### src/rtl/bm_pkg.sv
// bm_pkg
// Shared definitions for the Booth multiplier result path.
//   PROD_W : product width, also the number of double-dabble iterations
//   N_DIG  : BCD digits produced (enough for 2^PROD_W - 1)
//   BCD_W  : packed BCD width, 4 bits per digit
//   CNT_W  : iteration-counter width
//   bm_state_t : converter FSM states (IDLE / CONV / DONE)
package bm_pkg;

  localparam int PROD_W = 16;
  localparam int N_DIG  = 5;
  localparam int BCD_W  = 4 * N_DIG;
  localparam int CNT_W  = $clog2(PROD_W);

  typedef enum logic [1:0] {
    IDLE = 2'd0,
    CONV = 2'd1,
    DONE = 2'd2
  } bm_state_t;

endpackage

### src/rtl/bm_bcd_digit_adj.sv
// bm_bcd_digit_adj
// One double-dabble digit correction: a BCD digit of 5 or more gets +3 so
// that the following left shift carries correctly into the next digit.
//   digit    in  4  working BCD digit before the shift
//   adjusted out 4  digit after the conditional +3 (4-bit wrap, no carry out)
module bm_bcd_digit_adj (
  input  logic [3:0] digit,
  output logic [3:0] adjusted
);

  // A digit >= 5 would become >= 10 after doubling; +3 turns that into a
  // clean carry into the next nibble.
  always_comb begin
    adjusted = digit;
    if (digit >= 4'd5) begin
      adjusted = digit + 4'd3;
    end
  end

endmodule

### src/rtl/bm_result_bcd.sv
// bm_result_bcd
// Captures the Booth multiplier product on start and converts it to a sign
// flag plus packed BCD digits by iterative shift-and-add-3, taking exactly
// PROD_W clock cycles per conversion.
//   clk     in  1        system clock, rising edge
//   reset   in  1        synchronous, active-high; clears all state/outputs
//   start   in  1        request to convert product (ignored while busy)
//   product in  PROD_W   multiplier result, sampled on the accepting edge
//   busy    out 1        conversion in progress
//   valid   out 1        bcd/sign hold a completed result
//   sign    out 1        result is negative (signed build only, else 0)
//   bcd     out BCD_W    packed digits, most significant digit on top
// Build option: define BM_BCD_SIGNED_EN to treat product as two's
// complement; otherwise product is unsigned and sign is always 0.
module bm_result_bcd
  import bm_pkg::*;
(
  input  logic              clk,
  input  logic              reset,
  input  logic              start,
  input  logic [PROD_W-1:0] product,
  output logic              busy,
  output logic              valid,
  output logic              sign,
  output logic [BCD_W-1:0]  bcd
);

  bm_state_t state;
  bm_state_t next_state;

  logic [CNT_W-1:0]        iter_cnt;
  logic [PROD_W-1:0]       bin_work;
  logic [BCD_W-1:0]        bcd_work;
  logic [BCD_W-1:0]        bcd_adj;
  logic [BCD_W+PROD_W-1:0] shifted;
  logic                    sign_work;
  logic                    product_sign;
  logic [PROD_W-1:0]       magnitude;
  logic                    accept;
  logic                    last_iter;

`ifdef BM_BCD_SIGNED_EN
  // Two's complement input: the most negative value negates to itself,
  // which read as unsigned is exactly its magnitude.
  always_comb begin
    product_sign = product[PROD_W-1];
    magnitude    = product;
    if (product_sign) begin
      magnitude = ~product + 1'b1;
    end
  end
`else
  // Unsigned input: convert the raw bits, never negative.
  always_comb begin
    product_sign = 1'b0;
    magnitude    = product;
  end
`endif

  // One add-3 corrector per working digit.
  for (genvar i = 0; i < N_DIG; i++) begin : g_adj
    bm_bcd_digit_adj u_adj (
      .digit    (bcd_work[4*i +: 4]),
      .adjusted (bcd_adj[4*i +: 4])
    );
  end

  // Corrected digits and remaining binary bits shift left as one register.
  always_comb begin
    shifted = {bcd_adj, bin_work} << 1;
  end

  // A new request is taken only when no conversion is running.
  always_comb begin
    accept    = start && ((state == IDLE) || (state == DONE));
    last_iter = (state == CONV) && (iter_cnt == CNT_W'(PROD_W - 1));
  end

  // State register.
  always_ff @(posedge clk) begin
    if (reset) begin
      state <= IDLE;
    end else begin
      state <= next_state;
    end
  end

  // Next-state logic and the status outputs decoded from the state.
  always_comb begin
    next_state = state;
    busy       = 1'b0;
    valid      = 1'b0;
    case (state)
      IDLE: begin
        if (accept) begin
          next_state = CONV;
        end
      end
      CONV: begin
        busy = 1'b1;
        if (last_iter) begin
          next_state = DONE;
        end
      end
      DONE: begin
        valid = 1'b1;
        if (accept) begin
          next_state = CONV;
        end
      end
      default: begin
        next_state = IDLE;
      end
    endcase
  end

  // Working registers: loaded on accept, shifted once per CONV cycle.
  // start during CONV is deliberately dropped, not queued.
  always_ff @(posedge clk) begin
    if (reset) begin
      bin_work  <= '0;
      bcd_work  <= '0;
      iter_cnt  <= '0;
      sign_work <= 1'b0;
    end else if (accept) begin
      bin_work  <= magnitude;
      bcd_work  <= '0;
      iter_cnt  <= '0;
      sign_work <= product_sign;
    end else if (state == CONV) begin
      {bcd_work, bin_work} <= shifted;
      iter_cnt             <= iter_cnt + 1'b1;
    end
  end

  // Result registers keep the previous answer until the final iteration,
  // so the display never shows a partial conversion.
  always_ff @(posedge clk) begin
    if (reset) begin
      bcd  <= '0;
      sign <= 1'b0;
    end else if (last_iter) begin
      bcd  <= shifted[BCD_W+PROD_W-1 -: BCD_W];
      sign <= sign_work;
    end
  end

endmodule

### config.mk
export PLATFORM = asap7
export DESIGN_NAME = bm_result_bcd
export DESIGN_NICKNAME = d
export VERILOG_FILES = /design/src/rtl/bm_pkg.sv /design/src/rtl/bm_bcd_digit_adj.sv /design/src/rtl/bm_result_bcd.sv
export SDC_FILE = /design/constraint.sdc
export NUM_CORES = 1
export LEC_CHECK = 0
export BUFFER_PORTS_ARGS = -buffer_cell BUFx4_ASAP7_75t_R
export CORE_UTILIZATION = 40
export CORNER = WC
export DETAILED_ROUTE_END_ITERATION = 6
export PLACE_DENSITY = 0.67
export SLEW_MARGIN = 20
export SYNTH_ARGS = -nofsm -noshare
export SYNTH_HDL_FRONTEND = slang
export SYNTH_SLANG_ARGS = --single-unit
### constraint.sdc
# times in ps, capacitances in fF
create_clock -name clk -period 420 [get_ports clk]
set_input_delay 84 -clock clk [delete_from_list [all_inputs] [get_ports clk]]
set_output_delay 84 -clock clk [all_outputs]
set_load 3 [all_outputs]
==> results of run 1 <==
==> registers in the layout, indices dropped and copies added (netlist names) <==
register and count:
iter_cnt 4, bcd_work 20, state 2, bcd 20
bin_work 16
==> timing repair <==
| item | CTS | global route |
|---|---|---|
| hold buffers | 0 | 0 |
| setup buffers | 0 | 3 |
| setup endpoints to repair | 1 | 2 |
| hold endpoints to repair | 0 | 0 |
| resized for setup | 2 | 2 |
==> worst max-delay path, cell delays in order, from the launching register on <==
cell and delay, ps:
DFFHQNx1 95, BUFx3 53, AND2x2 39, BUFx4 42
==> worst max path at each step <==
stage                startpoint      end  slack [ps]  cells past startpoint
finish                 state[0]    valid          16                      3
global route           state[0]    valid           4                      3
CTS                    state[0]    valid           3                      3
detailed placement  iter_cnt[0]   bcd[7]          38                      5
global placement    iter_cnt[0]   bcd[7]          45                      5
floorplan           iter_cnt[1]  bcd[18]          45                      6
==> cell usage after synthesis <==
| library cell | n | area, um2 |
|---|---|---|
| AND3x1 | 15 | 1.31 |
| BUFx6f | 1 | 0.146 |
| AOI21x1 | 7 | 0.816 |
| OR2x2 | 4 | 0.350 |
| AOI211x1 | 5 | 0.875 |
| NOR2x1 | 17 | 1.49 |
| BUFx3 | 17 | 1.49 |
| OR4x1 | 5 | 0.510 |
| AO21x1 | 22 | 1.92 |
| AND2x2 | 15 | 1.31 |
| DFFHQNx1 | 62 | 18.1 |
| OR3x1 | 17 | 1.49 |
| NOR3x1 | 1 | 0.160 |
| OAI21x1 | 14 | 1.63 |
| OA21x2 | 29 | 2.96 |
| AO32x1 | 14 | 1.63 |
| OR5x1 | 1 | 0.117 |
| INVx1 | 49 | 2.14 |
| NAND2x1 | 32 | 2.80 |
| OA211x2 | 27 | 3.15 |
| XOR2x2 | 1 | 0.160 |
| TIELOx1 | 1 | 0.0437 |
| BUFx2 | 37 | 2.70 |
==> cell type report <==
type / count / area share, %
Multi-Input combinational cell: 226 / 43.1
Sequential cell: 62 / 34.3
Timing Repair Buffer: 59 / 10.8
Tap cell: 78 / 4.32
Inverter: 49 / 4.15
Clock buffer: 13 / 2.96
Clock inverter: 2 / 0.277
Tie cell: 1 / 0.0830
==> metal layers <==
| metal | track usage, % | routed length, um | up-vias |
|---|---|---|---|
| M1 | - | - | 1329 |
| M2 | 15.1 | 364 | 1722 |
| M3 | 12.5 | 407 | 159 |
| M4 | 3.19 | 85 | 23 |
| M5 | 1.65 | 11 | 0 |
| M6 | 0 | 0 | 0 |
| M7 | 0 | 0 | - |
==> per-stage QoR <==
| step | power, mW | std cells | utilization [%] | worst slack, ps | hold slack [ps] |
|---|---|---|---|---|---|
| after floorplan | 0.186 | 393 | - | 44.7 | 82.5 |
| after global placement | 0.191 | 472 | 44.6 | 44.6 | 85.3 |
| after detailed placement | 0.192 | 472 | 44.6 | 38.4 | 85.3 |
| after CTS | 0.291 | 487 | 46.1 | 2.79 | 29.8 |
| after global routing | 0.298 | 490 | 46.3 | 4.02 | 28.7 |
| final | 0.291 | 490 | 46.3 | 16.2 | 31.3 |
==> cell families (layout without fill, tap and decap cells) <==
family / after synthesis / count (layout) / synth area share, %
AND/OR/NAND/NOR: 107 / 107 / 20.2
XOR/XNOR: 1 / 1 / 0.339
other: 1 / 1 / 0.0925
flip-flops: 62 / 62 / 38.2
buffers and inverters: 104 / 123 / 13.7
AO/OA/AOI/OAI: 118 / 118 / 27.5
==> power groups by stage <==
| stage | logic, mW | registers, mW | clock network, mW |
|---|---|---|---|
| finish | 0.0379 | 0.149 | 0.103 |
| global route | 0.0398 | 0.150 | 0.109 |
| CTS | 0.0372 | 0.149 | 0.104 |
| detailed placement | 0.0370 | 0.155 | 0 |
| global placement | 0.0367 | 0.155 | 0 |
| floorplan | 0.0339 | 0.152 | 0 |
==> qor.csv, run 1 <==
metric;value;unit
end_kind;output port;
setup_violations;0;
combPwrFrac;13.0;%
hold_end;state[1];
multi_input_area;22.7;um2
yosysUniqueCellTypes;23;
via_per_inst;6.60;
htreeDepth;3;
max-vdd-ir-drop;2.71;mV
postSynthAreaPerCell;0.120;um2
grt_usage;6.60;%
syn_nets;412;
final_common_cell;DFFHQNx1;
drt_iter0_drc;110;
globalRouteOverflowTotal;0;
p_sw;0.0739;mW
drt_pass1_iterations;3;
period_share;96.1;%
drive_gt1_share;36.9;%
rows;39;
cts_made_buffers;9;
hold_viol;0;
grt_setup_unrepaired;false;
drcViolationCount;0;
vias;3233;
wire_per_inst;1.78;um
status;finished, final reports clean;
clk_pin_slew_worst_paths;31;ps
dp_hpwl;602;um
seq_area;18.1;um2
ant_nets;0;
fin_tns_setup;0;ps
cts.sink_count;62;
die_x;12.9;um
grt_max_degree;23;
design_area;52.7;um2
worstSkewPairLatency;90;ps
period_needed;404;ps
finalWirelength;870;um
p_int;0.216;mW
worstPathRequired;336;ps
rr_endpoint;bcd[7];
yosysWarnings;1;
ys_seq_area_share;38.2;%
core_area;114;um2
start_kind;flop;
clock_path_buffers;2;
cts_tree;done;
min_path_type;input port to flop;
final_nets;427;
placed_cell_area;50.7;um2
critPathArrivalTime;320;ps
tightest_slew;136;ps
initial_core_util;41.6;%
rrSetupSlack;37;ps
power_switching_share;25.4;%
area_growth;11.4;%
die_y;12.9;um
io_pins;42;
synth_area;47.3;um2
grt_pass1_vias;3089;
rr_startpoint;iter_cnt[0];
clock_tree.root_cell;BUFx4;
grt_pass1_wl;1430;um
path_max_fanout;11;
portBuffers;40;
maxSlewHeadroom;57.5;%
criticalPathCategory;flop to output port;
whs_path_depth;2;
final.setup_skew;6.70;ps
drv_slew;0;
power_density;5520;nW/um2
final_cell_mix;DFFHQNx1 (62), BUFx4 (49), INVx1 (47), NAND2x1 (32), OA21x2 (29);
routabilityCongestion;0.538;
n_fill_cell;576;
num_antenna_cells;0;
clock_power_share;35.6;%
die_area;166;um2
r2r_cells;5;
drv_cap;0;
p_leak;761;nW
yosys_register_bits;62;
fmax;2480;MHz
p_seq_share;51.4;%
syn_inst;393;
hp-start;reset;
No activity file was read; power rests on OpenSTA's default activity.
==> run 2, diff against run 1 <==
--- a/config.mk
+++ b/config.mk
@@ -10,6 +10,7 @@
 export CORNER = WC
 export DETAILED_ROUTE_END_ITERATION = 6
 export PLACE_DENSITY = 0.67
+export RECOVER_POWER = 100
 export SLEW_MARGIN = 20
 export SYNTH_ARGS = -nofsm -noshare
 export SYNTH_HDL_FRONTEND = slang
==> qor.csv, run 2 (synthesis gave the netlist of run 1 again) <==
metric;value;unit;change
power_density;5520;nW/um2;about the same
wire_per_inst;1.78;um;unchanged
grt_setup_unrepaired;false;;
clock_path_buffers;2;;unchanged
max-vdd-ir-drop;2.71;mV;about the same
portBuffers;40;;unchanged
criticalPathCategory;flop to output port;;
drv_cap;0;;unchanged
rows;39;;unchanged
drt_iter0_drc;110;;unchanged
die_y;12.9;um;unchanged
clock_tree.root_cell;BUFx4;;
setup_violations;0;;unchanged
routabilityCongestion;0.538;;unchanged
fin_cells;490;;unchanged
drv_slew;0;;unchanged
period_share;96.1;%;about the same
final_cell_mix;DFFHQNx1 (62), BUFx4 (49), INVx1 (47), NAND2x1 (32), OA21x2 (29);;
die_x;12.9;um;unchanged
grt_usage;6.60;%;unchanged
crit_path_start;state[0];;
io_pins;42;;unchanged
final_common_cell;DFFHQNx1;;
die_area;166;um2;unchanged
path_max_fanout;11;;unchanged
start_kind;flop;;
clk_pin_slew_worst_paths;31;ps;about the same
n_fill_cell;581;;+0.87%
dp_cells;472;;unchanged
num_antenna_cells;0;;unchanged
postCtsHoldBufs;0;;unchanged
worstSkewPairLatency;90;ps;about the same
whs;31.4;ps;+0.0560 ps
dp_hpwl;602;um;unchanged
via_per_inst;6.61;;+0.22%
drcViolationCount;0;;unchanged
final.setup_skew;6.71;ps;+0.00530 ps
grt_max_degree;23;;unchanged
end_kind;output port;;
tightest_slew;136;ps;-0.0902 ps
fmax;2480;MHz;about the same
ant_nets;0;;unchanged
grt_pass1_vias;3089;;unchanged
grt_pass1_wl;1430;um;unchanged
critPathArrivalTime;320;ps;about the same
drive_gt1_share;36.9;%;unchanged
period_needed;404;ps;-0.0841 ps
finalWirelength;870;um;unchanged
htreeDepth;3;;unchanged
rr_startpoint;state[0];;
initial_core_util;41.6;%;unchanged
hp-start;reset;;
worstPathRequired;336;ps;about the same
reg_top3;bcd (20), bcd_work (20), bin_work (16);;
fin_tns_setup;0;ps;unchanged
cts.sink_count;62;;unchanged
cts_made_buffers;9;;unchanged
drt_pass1_iterations;3;;unchanged
hold_viol;0;;unchanged
cts_tree;done;;
globalRouteOverflowTotal;0;;unchanged
min_path_type;input port to flop;;
status;finished, final reports clean;;
final_nets;427;;unchanged
vias;3240;;+0.22%
area_growth;11.3;%;
core_area;114;um2;unchanged
maxSlewHeadroom;57.6;%;about the same
p_leak;758;nW;-0.41%
run 2: cell count changes in the layout (fill, tap and decap cells not counted):
cell / previous run / this run
BUFx5: 2 / 1
BUFx2: 10 / 14
BUFx3: 6 / 3
run 2: metrics by stage:
| step | util (%) | area (um2) | worst slack [ps] | power [mW] |
|---|---|---|---|---|
| floorplan | - | 47.3 | 44.7 | 0.186 |
| global placement | 44.6 | 50.7 | 44.6 | 0.191 |
| detailed placement | 44.6 | 50.7 | 38.4 | 0.192 |
| CTS | 46.1 | 52.4 | 2.79 | 0.291 |
| global route | 46.3 | 52.6 | 4.02 | 0.298 |
| finish | 46.3 | 52.6 | 16.3 | 0.290 |
run 2: worst paths after layout:
path / end / slack [ps] / cells after the start
hold reg to reg: bcd[5] / 86 / 1
hold / removal: state[1] / 31 / 2
setup / recovery: valid / 16 / 3
setup reg to reg: bin_work[12] / 23 / 6
run 2: cell type report:
cell class,count,area [um2],share of cell area [%]
Clock buffer,13,1.56,2.97
Clock inverter,2,0.146,0.277
Inverter,49,2.19,4.16
Multi-Input combinational cell,226,22.7,43.1
Sequential cell,62,18.1,34.4
Tap cell,78,2.27,4.32
Tie cell,1,0.0437,0.0831
Timing Repair Buffer,59,5.63,10.7
run 2: repair_timing:
action | in CTS | in global routing
cloned | 0 | 0
setup endpoints to repair | 1 | 2
resized for setup | 2 | 2
setup buffers | 0 | 3
pin swaps | 0 | 0
run 2: power by group:
part	switching [mW]	total [mW]	internal, mW
Clock	0.0495	0.103	0.0539
Sequential	0.00552	0.149	0.144
Combinational	0.0188	0.0375	0.0181
Total	0.0738	0.290	0.216
run 2: worst max-delay path: stages, from the launching register on:
cell and delay (ps):
DFFHQNx1 95, BUFx3 53, AND2x2 39, BUFx4 42
run 2: routing by layer:
layer	global-route usage [%]	routed length [um]
M2	15.1	365
M3	12.5	408
M4	3.19	84
M5	1.65	11
M6	0	0
M7	0	0
==> run 3, diff against run 2 <==
--- a/config.mk
+++ b/config.mk
@@ -14,4 +14,6 @@
 export SLEW_MARGIN = 20
 export SYNTH_ARGS = -nofsm -noshare
 export SYNTH_HDL_FRONTEND = slang
+export SYNTH_HIERARCHICAL = 1
+export SYNTH_MINIMUM_KEEP_SIZE = 0
 export SYNTH_SLANG_ARGS = --single-unit
==> qor.csv, run 3 <==
metric;value;unit;change
num_antenna_cells;0;;unchanged
grt_pass1_wl;1240;um;-13%
final_cell_mix;DFFHQNx1 (62), INVx1 (57), OA211x2 (50), BUFx4 (49), NAND2x1 (30);;
maxSlewHeadroom;67.2;%;+9.6 points
grt_usage;5.60;%;-1.0 points
clock_path_buffers;2;;unchanged
criticalPathCategory;flop to output port;;
finalPower;0.350;mW;+20%
drcViolationCount;0;;unchanged
grt_max_degree;43;;+87%
die_y;13.0;um;+1.2%
max-vdd-ir-drop;3.01;mV;+11%
core_area;118;um2;+4.1%
period_share;97.1;%;+0.95 points
period_needed;408;ps;+3.97 ps
cts_tree;done;;
cts_made_buffers;9;;unchanged
drt-m2-wl;314;um;-14%
dp_hpwl;516;um;-14%
final_common_cell;DFFHQNx1;;
dp_cells;454;;-3.8%
ant_nets;0;;unchanged
clk_pin_slew_worst_paths;36;ps;+5 ps
syn_inst;391;;-0.51%
fin_tns_setup;0;ps;unchanged
vias;2999;;-7.4%
critPathArrivalTime;324;ps;+4 ps
globalRouteOverflowTotal;0;;unchanged
rows;40;;+2.6%
design_area;52.3;um2;-0.64%
synth_area;48.6;um2;+2.8%
syn_nets;410;;-0.49%
reg_top3;bcd (20), bcd_work (20), bin_work (16);;
whs_path_depth;2;;unchanged
tightest_slew;105;ps;-30.8 ps
worstSkewPairLatency;90;ps;about the same
p_leak;718;nW;-5.2%
worstPathRequired;336;ps;about the same
drv_slew;0;;unchanged
drive_gt1_share;38.9;%;+2.0 points
placed_cell_area;49.0;um2;-3.4%
grt_setup_unrepaired;false;;
portBuffers;40;;unchanged
final.setup_skew;7.22;ps;+0.507 ps
initial_core_util;41.0;%;-0.53 points
power_density;6690;nW/um2;+21%
routabilityCongestion;0.510;;-5.2%
start_kind;flop;;
wl_m3;354;um;-13%
cts.sink_count;62;;unchanged
status;finished, final reports clean;;
fin_ws;12.3;ps;-3.97 ps
fin_util;44.2;%;-2.1 points
clock_tree.root_cell;BUFx4;;
end_kind;output port;;
whs;28.6;ps;-2.74 ps
pre_cts_ws;43.9;ps;+5.53 ps
yosysWarnings;37;;+36
min_path_type;input port to flop;;
postSynthAreaPerCell;0.124;um2;+3.3%
drt_iter0_drc;99;;-10%
drt_pass1_iterations;4;;+1
io_pins;42;;unchanged
finalWirelength;750;um;-14%
setup_violations;0;;unchanged
via_per_inst;6.30;;-4.7%
r2r_cells;6;;unchanged
fin_cells;476;;-2.9%
wire_per_inst;1.58;um;-11%
fmax;2450;MHz;-0.97%
path_max_fanout;24;;+13
die_x;13.0;um;+1.2%
wl_m4;66;um;-21%
final_nets;410;;-4.0%
area_growth;7.56;%;
htreeDepth;3;;unchanged
grt_pass1_vias;2796;;-9.5%
postCtsHoldBufs;0;;unchanged
die_area;170;um2;+2.3%
drv_cap;0;;unchanged
hold_viol;0;;unchanged
run 3: per-layer routing:
layer,global-route usage [%],part of all wire [%]
M2,12.8,42
M5,1.41,1.9
M3,10.7,47
M6,0,0
M7,0,0
M4,2.58,8.8
run 3: cell type report:
cell class / count / area [um2]
flip-flops and latches: 62 / 18.1
repair inverters: 1 / 0.0583
clock buffers: 15 / 2.67
repair buffers: 54 / 5.28
fillers: 611 / 66.1
tie cells: 1 / 0.0437
inverters: 65 / 3.00
clock inverters: 1 / 0.0729
multi-input cells: 197 / 20.7
well taps: 80 / 2.33
run 3: repair_timing:
| item | 4_1_cts | 5_1_grt |
|---|---|---|
| pin swaps | 1 | 0 |
| endpoints found under the setup margin | 2 | 1 |
| setup buffers | 2 | 3 |
| gates resized for setup | 4 | 2 |
| gates cloned | 1 | 0 |
run 3: critical path, cell delays in order (launching register included):
cell      delay [ps]
DFFHQNx1         100
BUFx6f            51
AND2x2            39
BUFx4             43
run 3: report_power, final:
group | switching (mW) | total [mW] | internal, mW
Clock | 0.0522 | 0.154 | 0.101
Sequential | 0.00351 | 0.150 | 0.146
Combinational | 0.0239 | 0.0460 | 0.0215
Total | 0.0797 | 0.350 | 0.269
run 3: final timing paths:
check              start           to  slack [ps]
max reg2reg     state[1]       bcd[0]          37
min                reset     state[1]          29
min reg2reg  bin_work[7]  bin_work[7]          77
max             state[0]        valid          12
